**src/rtl/decode_scoreboard_if.sv**
```systemverilog
// Decode/WB-side handshake bundle for decode_scoreboard.
// master: decode + WB stages; slave: the scoreboard.
interface decode_scoreboard_if;
  logic        id_valid;
  logic [4:0]  id_rs;
  logic [4:0]  id_rt;
  logic        id_uses_rs;
  logic        id_uses_rt;
  logic        id_regwrite;
  logic [4:0]  id_dest;
  logic        wb_regwrite;
  logic [4:0]  wb_dest;
  logic        flush;
  logic        id_stall;
  logic        id_issue;
  logic [31:0] pending_mask;
  logic [1:0]  inflight;
  logic        sb_error;

  modport master (
    output id_valid, id_rs, id_rt, id_uses_rs, id_uses_rt, id_regwrite, id_dest,
    output wb_regwrite, wb_dest, flush,
    input  id_stall, id_issue, pending_mask, inflight, sb_error
  );

  modport slave (
    input  id_valid, id_rs, id_rt, id_uses_rs, id_uses_rt, id_regwrite, id_dest,
    input  wb_regwrite, wb_dest, flush,
    output id_stall, id_issue, pending_mask, inflight, sb_error
  );
endinterface

```
**src/rtl/decode_scoreboard.sv**
```systemverilog
// Register-hazard scoreboard: per-register pending counters, decode stall and issue control.
// Optional macro SB_WB_BYPASS_EN: a source retiring in WB this cycle is not treated as pending.
module decode_scoreboard #(
  parameter int unsigned CNT_W        = 2,
  parameter int unsigned MAX_INFLIGHT = 3
) (
  input  logic           clk,
  input  logic           reset,
  decode_scoreboard_if.slave sb
);

  localparam logic [CNT_W-1:0] CNT_MAX = '1;
  localparam logic [CNT_W-1:0] CNT_ONE = CNT_W'(1);
  localparam logic [1:0]       INF_MAX = 2'(MAX_INFLIGHT);

  logic [CNT_W-1:0] r_cnt [1:31];
  logic [1:0]       r_inflight;
  logic             r_err;

  logic [CNT_W-1:0] w_cnt [32];
  logic [CNT_W-1:0] w_cnt_rs, w_cnt_rt, w_cnt_dest, w_cnt_wb;
  logic             w_byp_rs, w_byp_rt;
  logic             w_haz_rs, w_haz_rt, w_full, w_stall, w_issue;
  logic             w_inc, w_wb, w_wb_err, w_dec;
  logic [31:0]      w_inc_vec, w_dec_vec, w_mask;

  // r0 is hard-wired to an empty counter so it never stalls or tracks
  always_comb begin
    w_cnt[0] = '0;
    for (int i = 1; i < 32; i++) w_cnt[i] = r_cnt[i];
  end

  assign w_cnt_rs   = w_cnt[sb.id_rs];
  assign w_cnt_rt   = w_cnt[sb.id_rt];
  assign w_cnt_dest = w_cnt[sb.id_dest];
  assign w_cnt_wb   = w_cnt[sb.wb_dest];

`ifdef SB_WB_BYPASS_EN
  // Last outstanding write retiring now: the register file forwards it to the read port
  assign w_byp_rs = sb.wb_regwrite & (sb.wb_dest == sb.id_rs) & (w_cnt_rs == CNT_ONE);
  assign w_byp_rt = sb.wb_regwrite & (sb.wb_dest == sb.id_rt) & (w_cnt_rt == CNT_ONE);
`else
  assign w_byp_rs = 1'b0;
  assign w_byp_rt = 1'b0;
`endif

  assign w_haz_rs = sb.id_uses_rs & (sb.id_rs != 5'd0) & (w_cnt_rs != '0) & ~w_byp_rs;
  assign w_haz_rt = sb.id_uses_rt & (sb.id_rt != 5'd0) & (w_cnt_rt != '0) & ~w_byp_rt;
  assign w_full   = sb.id_regwrite & (sb.id_dest != 5'd0) &
                    ((r_inflight == INF_MAX) | (w_cnt_dest == CNT_MAX));
  assign w_stall  = sb.id_valid & (w_haz_rs | w_haz_rt | w_full);
  assign w_issue  = sb.id_valid & ~w_stall;

  assign w_inc    = w_issue & sb.id_regwrite & (sb.id_dest != 5'd0);
  assign w_wb     = sb.wb_regwrite & (sb.wb_dest != 5'd0);
  // Retiring a write that was never issued is a protocol error and is dropped
  assign w_wb_err = w_wb & ((w_cnt_wb == '0) | (r_inflight == 2'd0));
  assign w_dec    = w_wb & ~w_wb_err;

  assign w_inc_vec = w_inc ? (32'd1 << sb.id_dest) : 32'd0;
  assign w_dec_vec = w_dec ? (32'd1 << sb.wb_dest) : 32'd0;

  always_ff @(posedge clk or negedge reset) begin
    if (!reset) begin
      for (int i = 1; i < 32; i++) r_cnt[i] <= '0;
    end else if (sb.flush) begin
      for (int i = 1; i < 32; i++) r_cnt[i] <= '0;
    end else begin
      for (int i = 1; i < 32; i++) begin
        if (w_inc_vec[i] && !w_dec_vec[i]) begin
          r_cnt[i] <= r_cnt[i] + CNT_ONE;
        end else if (w_dec_vec[i] && !w_inc_vec[i]) begin
          r_cnt[i] <= r_cnt[i] - CNT_ONE;
        end
      end
    end
  end

  always_ff @(posedge clk or negedge reset) begin
    if (!reset) begin
      r_inflight <= 2'd0;
    end else if (sb.flush) begin
      r_inflight <= 2'd0;
    end else if (w_inc && !w_dec) begin
      r_inflight <= r_inflight + 2'd1;
    end else if (w_dec && !w_inc) begin
      r_inflight <= r_inflight - 2'd1;
    end
  end

  // Sticky until reset; flush deliberately leaves it alone
  always_ff @(posedge clk or negedge reset) begin
    if (!reset) begin
      r_err <= 1'b0;
    end else if (w_wb_err) begin
      r_err <= 1'b1;
    end
  end

  always_comb begin
    w_mask = '0;
    for (int i = 1; i < 32; i++) w_mask[i] = (w_cnt[i] != '0);
  end

  assign sb.id_stall     = w_stall;
  assign sb.id_issue     = w_issue;
  assign sb.pending_mask = w_mask;
  assign sb.inflight     = r_inflight;
  assign sb.sb_error     = r_err;

endmodule

```
**src/flat_wrapper.sv**
```systemverilog
// flat-port wrapper written by rule: the top's interface ports become plain ports
module decode_scoreboard_flat 
#(
  parameter int unsigned CNT_W        = 2,
  parameter int unsigned MAX_INFLIGHT = 3
)
  (clk, reset, sb_id_valid, sb_id_rs, sb_id_rt, sb_id_uses_rs, sb_id_uses_rt, sb_id_regwrite, sb_id_dest, sb_wb_regwrite, sb_wb_dest, sb_flush, sb_id_stall, sb_id_issue, sb_pending_mask, sb_inflight, sb_sb_error);
  decode_scoreboard_if sb_i ();
  input  logic clk;
  input  logic reset;
  input wire logic [$bits(sb_i.id_valid)-1:0] sb_id_valid;
  input wire logic [$bits(sb_i.id_rs)-1:0] sb_id_rs;
  input wire logic [$bits(sb_i.id_rt)-1:0] sb_id_rt;
  input wire logic [$bits(sb_i.id_uses_rs)-1:0] sb_id_uses_rs;
  input wire logic [$bits(sb_i.id_uses_rt)-1:0] sb_id_uses_rt;
  input wire logic [$bits(sb_i.id_regwrite)-1:0] sb_id_regwrite;
  input wire logic [$bits(sb_i.id_dest)-1:0] sb_id_dest;
  input wire logic [$bits(sb_i.wb_regwrite)-1:0] sb_wb_regwrite;
  input wire logic [$bits(sb_i.wb_dest)-1:0] sb_wb_dest;
  input wire logic [$bits(sb_i.flush)-1:0] sb_flush;
  output wire logic [$bits(sb_i.id_stall)-1:0] sb_id_stall;
  output wire logic [$bits(sb_i.id_issue)-1:0] sb_id_issue;
  output wire logic [$bits(sb_i.pending_mask)-1:0] sb_pending_mask;
  output wire logic [$bits(sb_i.inflight)-1:0] sb_inflight;
  output wire logic [$bits(sb_i.sb_error)-1:0] sb_sb_error;
  assign sb_i.id_valid = sb_id_valid;
  assign sb_i.id_rs = sb_id_rs;
  assign sb_i.id_rt = sb_id_rt;
  assign sb_i.id_uses_rs = sb_id_uses_rs;
  assign sb_i.id_uses_rt = sb_id_uses_rt;
  assign sb_i.id_regwrite = sb_id_regwrite;
  assign sb_i.id_dest = sb_id_dest;
  assign sb_i.wb_regwrite = sb_wb_regwrite;
  assign sb_i.wb_dest = sb_wb_dest;
  assign sb_i.flush = sb_flush;
  assign sb_id_stall = sb_i.id_stall;
  assign sb_id_issue = sb_i.id_issue;
  assign sb_pending_mask = sb_i.pending_mask;
  assign sb_inflight = sb_i.inflight;
  assign sb_sb_error = sb_i.sb_error;
  decode_scoreboard #(.CNT_W(CNT_W), .MAX_INFLIGHT(MAX_INFLIGHT)) u_core (.clk(clk), .reset(reset), .sb(sb_i));
endmodule
```
**config.mk**
```make
export PLATFORM = asap7
export DESIGN_NAME = decode_scoreboard_flat
export DESIGN_NICKNAME = d
export VERILOG_FILES = /design/src/rtl/decode_scoreboard_if.sv /design/src/rtl/decode_scoreboard.sv /design/src/flat_wrapper.sv
export SDC_FILE = /design/constraint.sdc
export NUM_CORES = 1
export LEC_CHECK = 0
export BUFFER_PORTS_ARGS = -buffer_cell BUFx2_ASAP7_75t_R
export CAP_MARGIN = 0
export CORE_ASPECT_RATIO = 0.9
export CORE_MARGIN = 0.5
export CORE_UTILIZATION = 63
export CORNER = WC
export CTS_CLUSTER_DIAMETER = 50
export CTS_CLUSTER_SIZE = 30
export DETAILED_ROUTE_END_ITERATION = 10
export PLACE_DENSITY = 0.91
export SYNTH_ARGS = -nofsm -noshare
export SYNTH_HDL_FRONTEND = slang
export SYNTH_SLANG_ARGS = --single-unit
```
**constraint.sdc**
```tcl
# times in ps, capacitances in fF
create_clock -name clk -period 740 [get_ports clk]
set_input_delay 0 -clock clk [delete_from_list [all_inputs] [get_ports clk]]
set_output_delay 0 -clock clk [all_outputs]
set_load 0.5 [all_outputs]
```
==> results.yml, run 1 <==
outcome:
  status: "finished, final reports clean"
clock_network:
  path_clk_slew_ps: 32
  root_buffer: "BUFx4"
  worstSkewPairLatency_ps: 97
  cts_buffer_depth: 2
  cts_inserted_buffers: 9
  cts.sinks: 65
  htreeDepth: 3
  cts_tree: "built"
sta:
  slew_violations: 0
  rsz0062_at_grt: "false"
  fin_crit_sh_pct: 95.3
  hold-worst-slack_ps: 9.83
  fin_tns_setup_ps: 0
  clock_skew_ps: 7.52
  setup_viol: 0
  period_minus_slack_ps: 705
  relSlewSlack_pct: 28.0
  timing.final.hold_violations: 0
  layout_setup_ws_ps: 34.5
  worst_pin_slew_ps: 230
  max_freq_ghz: 1.42
synthesis:
  ys_ff_latch: 65
  netlist_instances: 1040
  synthesis.area_um2: 127
  synth_common_cells: "75 x BUFx2, 75 x INVx1, 71 x AND3x1"
  synthTopCellsByArea: "DFFASRHQNx1 19%, AND4x1 5.2%, AND3x1 4.9%, NAND2x1 4.5%, AOI211x1 4.4%"
  syn_avg_cell_area_um2: 0.122
  netlist-cell-type-count: 43
  async_reset_ff_share_pct: 100
  yosysTopAreaCellShare_pct: 19.5
  yosys_most_used_dff: "DFFASRHQNx1"
  yosysTopAreaCell: "DFFASRHQNx1"
  ys_seq_area_share_pct: 19.5
  yosysWarnings: 1
global_routing:
  grt_util_all_layers_pct: 17.4
  grt-ovfl-total: 0
  grt_pass1_wl_um: 5050
  grt_pass1_vias: 9688
  grt_max_degree: 35
finish:
  nets: 1169
  final.fill_count: 967
  multi_input_area_um2: 88.9
  drive_above_1_share_pct: 32.8
  final_util_pct: 68.6
  n_antenna_cell: 0
  area_growth_pct: 6.52
  regArea_um2: 24.6
power_and_ir_drop:
  netSwitchingPower_uw: 71.4
  p_seq_share_pct: 27.6
  p_per_area_nw_per_um2: 1220
  p_total_uw: 164
  swShare_pct: 43.4
  p_leak_uw: 1.56
  vdd_drop_max_uv: 637
  intPower_uw: 91.5
  power_frac_comb_pct: 37.1
  power.share.clock_pct: 35.3
floorplanning:
  die_x_um: 15.9
  dieArea_um2: 230
  io_pins: 65
  die_height_um: 14.4
  start_util_pct: 64.4
  fp.coreArea_um2: 196
  num_rows: 49
place:
  place_ws_ps: 55.7
  hpwl_um: 2460
  numPortBuffers: 63
  gp_congestion: 0.672
worst_setup_path:
  worst_path_largest_cell_delay_ps: 153
  crit_path_end_kind: "register"
  crit_path_cell_trace: "NOR2x1 -> AOI211x1 -> OA33x2 -> AND4x1 -> OA21x2 -> AND3x1 -> AND5x1 -> OR3x1"
  crit_buf_inv: 0
  reg2reg_depth: 8
  worst_path_max_delay_cell: "DFFASRHQNx1"
  crit_type: "register to register"
  cp-start-kind: "register"
  cp_max_fo: 14
  r2r-end: "u_core.r_cnt[33]"
  cp_top_family: "simple AND/OR/NAND/NOR gates"
  r2r-start: "u_core.r_cnt[26]"
  rrSetupSlack_ps: 35
  crit_start: "u_core.r_cnt[26]"
  required_ps: 810
  cp.arrival_ps: 776
worst_hold_path:
  worstHoldEndpoint: "u_core.r_cnt[22]"
  worstHoldStart: "sb_id_dest[1]"
  min_path_type: "primary input to register"
  hold_depth: 4
detailed_routing:
  drtIter0Drc: 380
  antenna_left: 0
  wl_m2_um: 981
  dr.pass1.iters: 4
  dr_wl_m4_um: 706
  routed-wl-m3_um: 1570
  drcViolationCount: 0
  wl_um: 3330
  viasPerCell: 9.15
  route.vias.total: 11400
  detail_route.wl_per_cell_um: 2.68
job:
  maxCapViolCount: 0
-- cells in the final DEF (no fill, tap or decap), drive strengths merged, types with 13 or more instances in the layout --
master / n
NOR2: 42
TIEHI: 65
OR5: 19
AND2: 58
AOI21: 31
OA21: 37
BUF: 155
AOI211: 32
AOI22: 13
AND4: 65
AND3: 71
NAND2: 67
OR3: 49
OR2: 24
AND5: 22
INV: 76
OR4: 29
NOR3: 13
AO21: 33
NAND3: 31
DFFASRHQN: 65
AO32: 17
XNOR2: 19
OA211: 36
-- timing repair --
action | 4_1_cts | 5_1_grt
hold buffers | 10 | 0
endpoints found under the setup margin | 0 | 1
setup buffers | 0 | 4
endpoints found under the hold margin | 38 | 0
-- worst max-delay path by stage --
stage                            end  cells past startpoint
floorplan           u_core.r_cnt[46]                      9
global placement    u_core.r_cnt[41]                      9
detailed placement  u_core.r_cnt[33]                      8
CTS                      sb_id_issue                     10
global route        u_core.r_cnt[41]                      8
finish              u_core.r_cnt[33]                      8
-- sequential cells by signal (all words and copies together) (netlist names) --
signal              cells
u_core.r_cnt           62
u_core.sb.sb_error      1
u_core.sb.inflight      2
-- metal layers --
metal | up-vias | GRT usage, % | part of all wire [%]
M5 | 6 | 2.92 | 2.0
M7 | - | 0 | 0
M2 | 5899 | 42.5 | 29
M1 | 4000 | - | -
M6 | 4 | 0 | 0.060
M3 | 1353 | 33.2 | 47
M4 | 88 | 6.56 | 21
-- area by class of cell --
| cell class | count | area share (%) |
|---|---|---|
| tie cells | 66 | 2.14 |
| clock buffers | 13 | 1.12 |
| multi-input cells | 781 | 66.0 |
| repair buffers | 142 | 7.89 |
| well taps | 98 | 2.12 |
| flip-flops and latches | 65 | 18.3 |
| inverters | 76 | 2.50 |
-- kinds of logic after synthesis --
group	synth area share (%)
XOR/XNOR	3.17
other	0.0691
flip-flops	19.5
AND/OR/NAND/NOR	38.7
buffers and inverters	10.2
AO/OA/AOI/OAI	28.4
-- tightest hold or removal path, cell delays in order --
cell and delay, ps:
BUFx2 32, OR2x2 58, OAI22x1 24, AOI21x1 16
-- power by group through the flow --
| stage | sequential (uW) | clock [uW] | combinational (uW) |
|---|---|---|---|
| floorplan | 46.5 | 0 | 50.3 |
| global placement | 46.7 | 0 | 57.5 |
| detailed placement | 46.7 | 0 | 58.1 |
| CTS | 45.4 | 57.7 | 59.0 |
| global route | 45.3 | 60.0 | 62.5 |
| finish | 45.4 | 58.1 | 61.0 |
-- per-stage QoR --
| step | cells | instance area [um2] |
|---|---|---|
| 2_1_floorplan | 1104 | 129 |
| 3_3_place_gp | 1214 | 132 |
| 3_5_place_dp | 1214 | 132 |
| 4_1_cts | 1237 | 135 |
| 5_1_grt | 1241 | 135 |
| 6_report | 1241 | 135 |
Note: power is estimated with default switching activity, not from simulation.
==> inputs of run 2 (changes only) <==
CORE_UTILIZATION = 35   (was 63)
PLACE_DENSITY = 0.6   (was 0.91)
==> run 2 against run 1 <==
Power rose by 6.2%. Clock skew rose by 0.14 ps. Largest cell class unchanged. Cell count rose by 1.1%. Sequential cell count did not move. Non-clock buffer count fell by 23. Critical endpoint is now sb_id_issue. Utilization fell by 31 points. Maximum frequency fell by 0.91%. Die area rose by 74%. Hold slack improved by 2.8 ps. Via count fell by 1.6%. Combinational power rose by 0.8%. Routed wire length rose by 11%.
==> results.yml, run 2 (same netlist as run 1, synthesis figures left out) <==
outcome:
  status: "finished, final reports clean"
sta:
  fin_tns_setup_ps: 0
  setup_viol: 0
  slew_violations: 0
  worst_pin_slew_ps: 216
  timing.final.hold_violations: 0
  period_minus_slack_ps: 712
  relSlewSlack_pct: 32.4
  clock_skew_ps: 7.66
  rsz0062_at_grt: "false"
  max_freq_ghz: 1.40
  layout_setup_ws_ps: 28.0
  fin_crit_sh_pct: 96.2
clock_network:
  cts.sinks: 65
  htreeDepth: 3
  worstSkewPairLatency_ps: 98
  cts_buffer_depth: 2
  postCtsSetupRepairBufs: 0
  cts_tree: "built"
  root_buffer: "BUFx4"
  path_clk_slew_ps: 39
  cts_inserted_buffers: 9
worst_setup_path:
  crit_type: "register to primary output"
  cp-start-kind: "register"
  worst_path_max_delay_cell: "DFFASRHQNx1"
  crit_path_end_kind: "primary output"
  reg2reg_depth: 10
  r2r-start: "u_core.r_cnt[26]"
  worst_path_largest_cell_delay_ps: 148
  cp_top_family: "simple AND/OR/NAND/NOR gates"
  rrSetupSlack_ps: 33
  crit_path_cell_trace: "NAND2x1 -> AO21x1 -> AOI211x1 -> OR4x1 -> AO22x1 -> AND2x2 -> OA21x2 -> AND2x2 -> BUFx2"
  crit_cells: 9
  crit_buf_inv: 1
  cp_max_fo: 12
  r2r-end: "u_core.r_cnt[46]"
  required_ps: 740
  crit_top_cell: "AND2x2"
  cp.arrival_ps: 712
floorplanning:
  num_rows: 66
  io_pins: 65
  dieArea_um2: 401
  die_x_um: 21.0
  fp.coreArea_um2: 356
  start_util_pct: 35.6
  die_height_um: 19.0
place:
  place_ws_ps: 52.8
  hpwl_um: 2740
  gp_congestion: 0.598
  numPortBuffers: 63
finish:
  largest_register_ff_count: 62
  drive_above_1_share_pct: 31.5
  final_common_cell: "BUFx2"
  regArea_um2: 24.6
  final.fill_count: 1790
  area_growth_pct: 6.32
  final_cell_mix: "111 x BUFx2, 74 x INVx1, 71 x AND3x1"
  largest-register: "u_core.r_cnt"
  multi_input_area_um2: 88.9
  n_antenna_cell: 0
  nets: 1146
detailed_routing:
  detail_route.wl_per_cell_um: 2.96
  route.vias.total: 11200
  antenna_left: 0
  drtIter0Drc: 327
  viasPerCell: 8.90
  dr.pass1.iters: 4
  wl_um: 3710
  drcViolationCount: 0
power_and_ir_drop:
  p_per_area_nw_per_um2: 1300
  p_leak_uw: 1.54
  vdd_drop_max_uv: 801
  p_total_uw: 175
global_routing:
  grt-ovfl-total: 0
  grt_pass1_vias: 9255
  grt_max_degree: 50
  grt_util_all_layers_pct: 11.0
  grt_pass1_wl_um: 5420
job:
  maxCapViolCount: 0
worst_hold_path:
  worstHoldStart: "sb_id_dest[2]"
  hold_depth: 5
  min_path_type: "primary input to register"
  worstHoldEndpoint: "u_core.r_cnt[38]"
-- run 2: cell types whose count changed in the layout (fill, tap and decap cells not counted), sizes merged --
cell and delta:
INV +4, BUF -24
-- run 2: final cells by class --
class / count / share of cell area, %
Multi-Input combinational cell: 781 / 66.1
Tie cell: 66 / 2.14
Sequential cell: 65 / 18.3
Tap cell: 132 / 2.86
Clock inverter: 4 / 0.282
Inverter: 76 / 2.50
Timing Repair Buffer: 119 / 6.70
Clock buffer: 12 / 1.14
-- run 2: worst max-delay path by stage --
| stage | start | to | slack (ps) |
|---|---|---|---|
| floorplan | u_core.r_cnt[46] | u_core.r_cnt[46] | 142 |
| global placement | u_core.r_cnt[33] | u_core.r_cnt[33] | 64 |
| detailed placement | u_core.r_cnt[33] | u_core.r_cnt[41] | 53 |
| CTS | u_core.r_cnt[24] | sb_id_issue | 38 |
| global route | u_core.r_cnt[24] | sb_id_issue | 12 |
| finish | u_core.r_cnt[24] | sb_id_issue | 28 |
-- run 2: power by group --
part | total [uW] | internal [uW] | switching (uW)
logic | 61.5 | 18.6 | 41.5
registers | 45.4 | 44.6 | 0.679
clock network | 67.7 | 32.8 | 34.9
-- run 2: layer usage --
| metal | routed length (um) | track usage [%] | up-vias |
|---|---|---|---|
| M5 | 36 | 1.37 | 0 |
| M6 | 0 | 0 | 0 |
| M2 | 1540 | 29.2 | 6278 |
| M4 | 471 | 3.12 | 38 |
| M7 | 0 | 0 | - |
| M1 | - | - | 3957 |
| M3 | 1660 | 20.1 | 901 |
-- run 2: stage by stage --
stage | instances | util [%] | cell area (um2) | hold WS (ps)
2_1_floorplan | 1104 | - | 129 | -28.2
3_3_place_gp | 1225 | 37.0 | 132 | 44.1
3_5_place_dp | 1225 | 37.0 | 132 | 44.7
4_1_cts | 1254 | 37.8 | 135 | 0.937
5_1_grt | 1255 | 37.8 | 135 | 10.2
6_report | 1255 | 37.8 | 135 | 12.6
-- run 2: worst register-to-register path: stages, from the launching register on --
cell,delay [ps]
DFFASRHQNx1,151
NOR2x1,65
AO211x2,44
AO33x2,60
OR4x1,67
BUFx2,51
AO21x1,48
OR5x1,91
OR3x1,53
AOI21x1,19
BUFx2,29
-- run 2: repair_timing --
action	in CTS	in global routing
endpoints found under the hold margin	44	2
setup endpoints to repair	0	0
hold buffers	13	1
==> inputs of run 3 (changes only) <==
clock period = 840 ps   (was 740 ps; I/O delays follow)
==> run 3 against run 2 <==
Non-clock buffer count fell by 23. Count of clock-buffer cells in the layout is 2 lower. Critical path depth decreased by 1. Hold slack got worse by 9.0 ps. Sequential cell count is the same. Utilization shrank 0.48 points. Critical path type is now register to register. Largest power group unchanged.
==> results.yml, run 3 (same netlist as run 1, synthesis figures left out) <==
finish:
  largest-register: "u_core.r_cnt"
  n_antenna_cell: 0
  drive_above_1_share_pct: 30.1
  final.fill_count: 1786
  multi_input_area_um2: 88.9
  largest_register_ff_count: 62
  final_util_pct: 37.3
  regArea_um2: 24.6
  final_common_cell: "BUFx2"
  nets: 1123
  final_cell_mix: "89 x BUFx2, 74 x INVx1, 71 x AND3x1"
  area_growth_pct: 4.98
floorplanning:
  start_util_pct: 35.6
  fp.coreArea_um2: 356
  dieArea_um2: 401
  die_height_um: 19.0
  num_rows: 66
  io_pins: 65
  die_x_um: 21.0
sta:
  fin_tns_setup_ps: 0
  slew_violations: 0
  relSlewSlack_pct: 18.5
  max_freq_ghz: 1.33
  timing.final.hold_violations: 0
  rsz0062_at_grt: "false"
  worst_pin_slew_ps: 261
  fin_crit_sh_pct: 89.7
  clock_skew_ps: 8.28
  setup_viol: 0
  period_minus_slack_ps: 753
power_and_ir_drop:
  vdd_drop_max_uv: 494
  p_leak_uw: 1.50
  p_per_area_nw_per_um2: 1130
detailed_routing:
  antenna_left: 0
  drtIter0Drc: 278
  wl_um: 3750
  dr.pass1.iters: 4
  route.vias.total: 11200
  drcViolationCount: 0
  detail_route.wl_per_cell_um: 3.04
  viasPerCell: 9.13
clock_network:
  root_buffer: "BUFx4"
  cts_inserted_buffers: 9
  path_clk_slew_ps: 41
  worstSkewPairLatency_ps: 99
  cts.sinks: 65
  postCtsSetupRepairBufs: 0
  cts_buffer_depth: 2
  htreeDepth: 3
  cts_tree: "built"
global_routing:
  grt-ovfl-total: 0
  grt_util_all_layers_pct: 11.1
  grt_pass1_vias: 9236
  grt_max_degree: 61
  grt_pass1_wl_um: 5470
worst_setup_path:
  required_ps: 911
  cp-start-kind: "register"
  crit_type: "register to register"
  crit_path_cell_trace: "NAND2x1 -> OA211x2 -> OA211x2 -> AOI211x1 -> AO22x1 -> AND3x1 -> AND5x1 -> OR5x1"
  worst_path_largest_cell_delay_ps: 166
  crit_top_cell: "OA211x2"
  worst_path_max_delay_cell: "AND3x1"
  cp.arrival_ps: 824
  cp_max_fo: 18
  crit_path_end_kind: "register"
job:
  maxCapViolCount: 0
place:
  hpwl_um: 2740
  numPortBuffers: 63
  gp_congestion: 0.615
outcome:
  status: "finished, final reports clean"
worst_hold_path:
  min_path_type: "primary input to asynchronous set/reset pin"
[run 3: cell types whose count changed in the layout (fill, tap and decap cells not counted), sizes merged]
cell	previous run	this run
BUF	131	106
CKINVDC	0	1
INV	80	81
[run 3: timing repair]
| item | 4_1_cts | 5_1_grt |
|---|---|---|
| setup endpoints to repair | 0 | 0 |
| hold buffers | 11 | 0 |
| endpoints found under the hold margin | 49 | 0 |
[run 3: area by class of cell]
class,instances,share of cell area [%]
clock inverters,6,0.603
inverters,76,2.53
tie cells,66,2.17
well taps,132,2.90
multi-input cells,781,66.9
repair buffers,96,5.50
flip-flops and latches,65,18.5
clock buffers,10,0.845
[run 3: final timing paths]
check                                   start                  to  slack [ps]  cells past startpoint
min in group clk                     sb_flush    u_core.r_cnt[38]           7                      3
max reg2reg                  u_core.r_cnt[50]     u_core.r_cnt[3]          87                      8
min reg2reg                u_core.sb.sb_error  u_core.sb.sb_error          82                      1
min                                     reset    u_core.r_cnt[43]           4                      5
max                          u_core.r_cnt[50]     u_core.r_cnt[3]          87                      8
max in group asynchronous               reset     u_core.r_cnt[5]         763                      5
[run 3: report_power, final]
group / total (uW) / leakage (uW) / switching [uW] / internal [uW]
registers: 40.0 / 0.118 / 0.677 / 39.2
clock network: 55.8 / 0.0291 / 33.3 / 22.5
logic: 54.0 / 1.35 / 36.7 / 16.0
total: 150 / 1.50 / 70.6 / 77.7
[run 3: through the flow]
step | area [um2] | total power [uW] | instances | hold slack, ps | worst slack [ps]
2_1_floorplan | 129 | 85.5 | 1104 | -28.2 | 242
3_3_place_gp | 130 | 93.5 | 1205 | 54.6 | 112
3_5_place_dp | 130 | 93.5 | 1205 | 53.4 | 104
4_1_cts | 133 | 150 | 1232 | 0.282 | 91.6
5_1_grt | 133 | 155 | 1232 | 6.39 | 58.3
6_report | 133 | 150 | 1232 | 3.58 | 86.7
[run 3: critical path: cells and delay by family, from the launching register on]
family | cells | cell delay [ps]
AOI/OAI and AO/OA | 4 | 261
and+or+nand+nor | 4 | 323
DFF | 1 | 132
[run 3: metal layers]
layer	track usage (%)	up-vias	wire, um
M2	29.2	6249	1460
M5	1.42	0	47
M7	0	-	0
M4	3.80	63	577
M6	0	0	0
M3	20.0	1021	1660
M1	-	3911	-
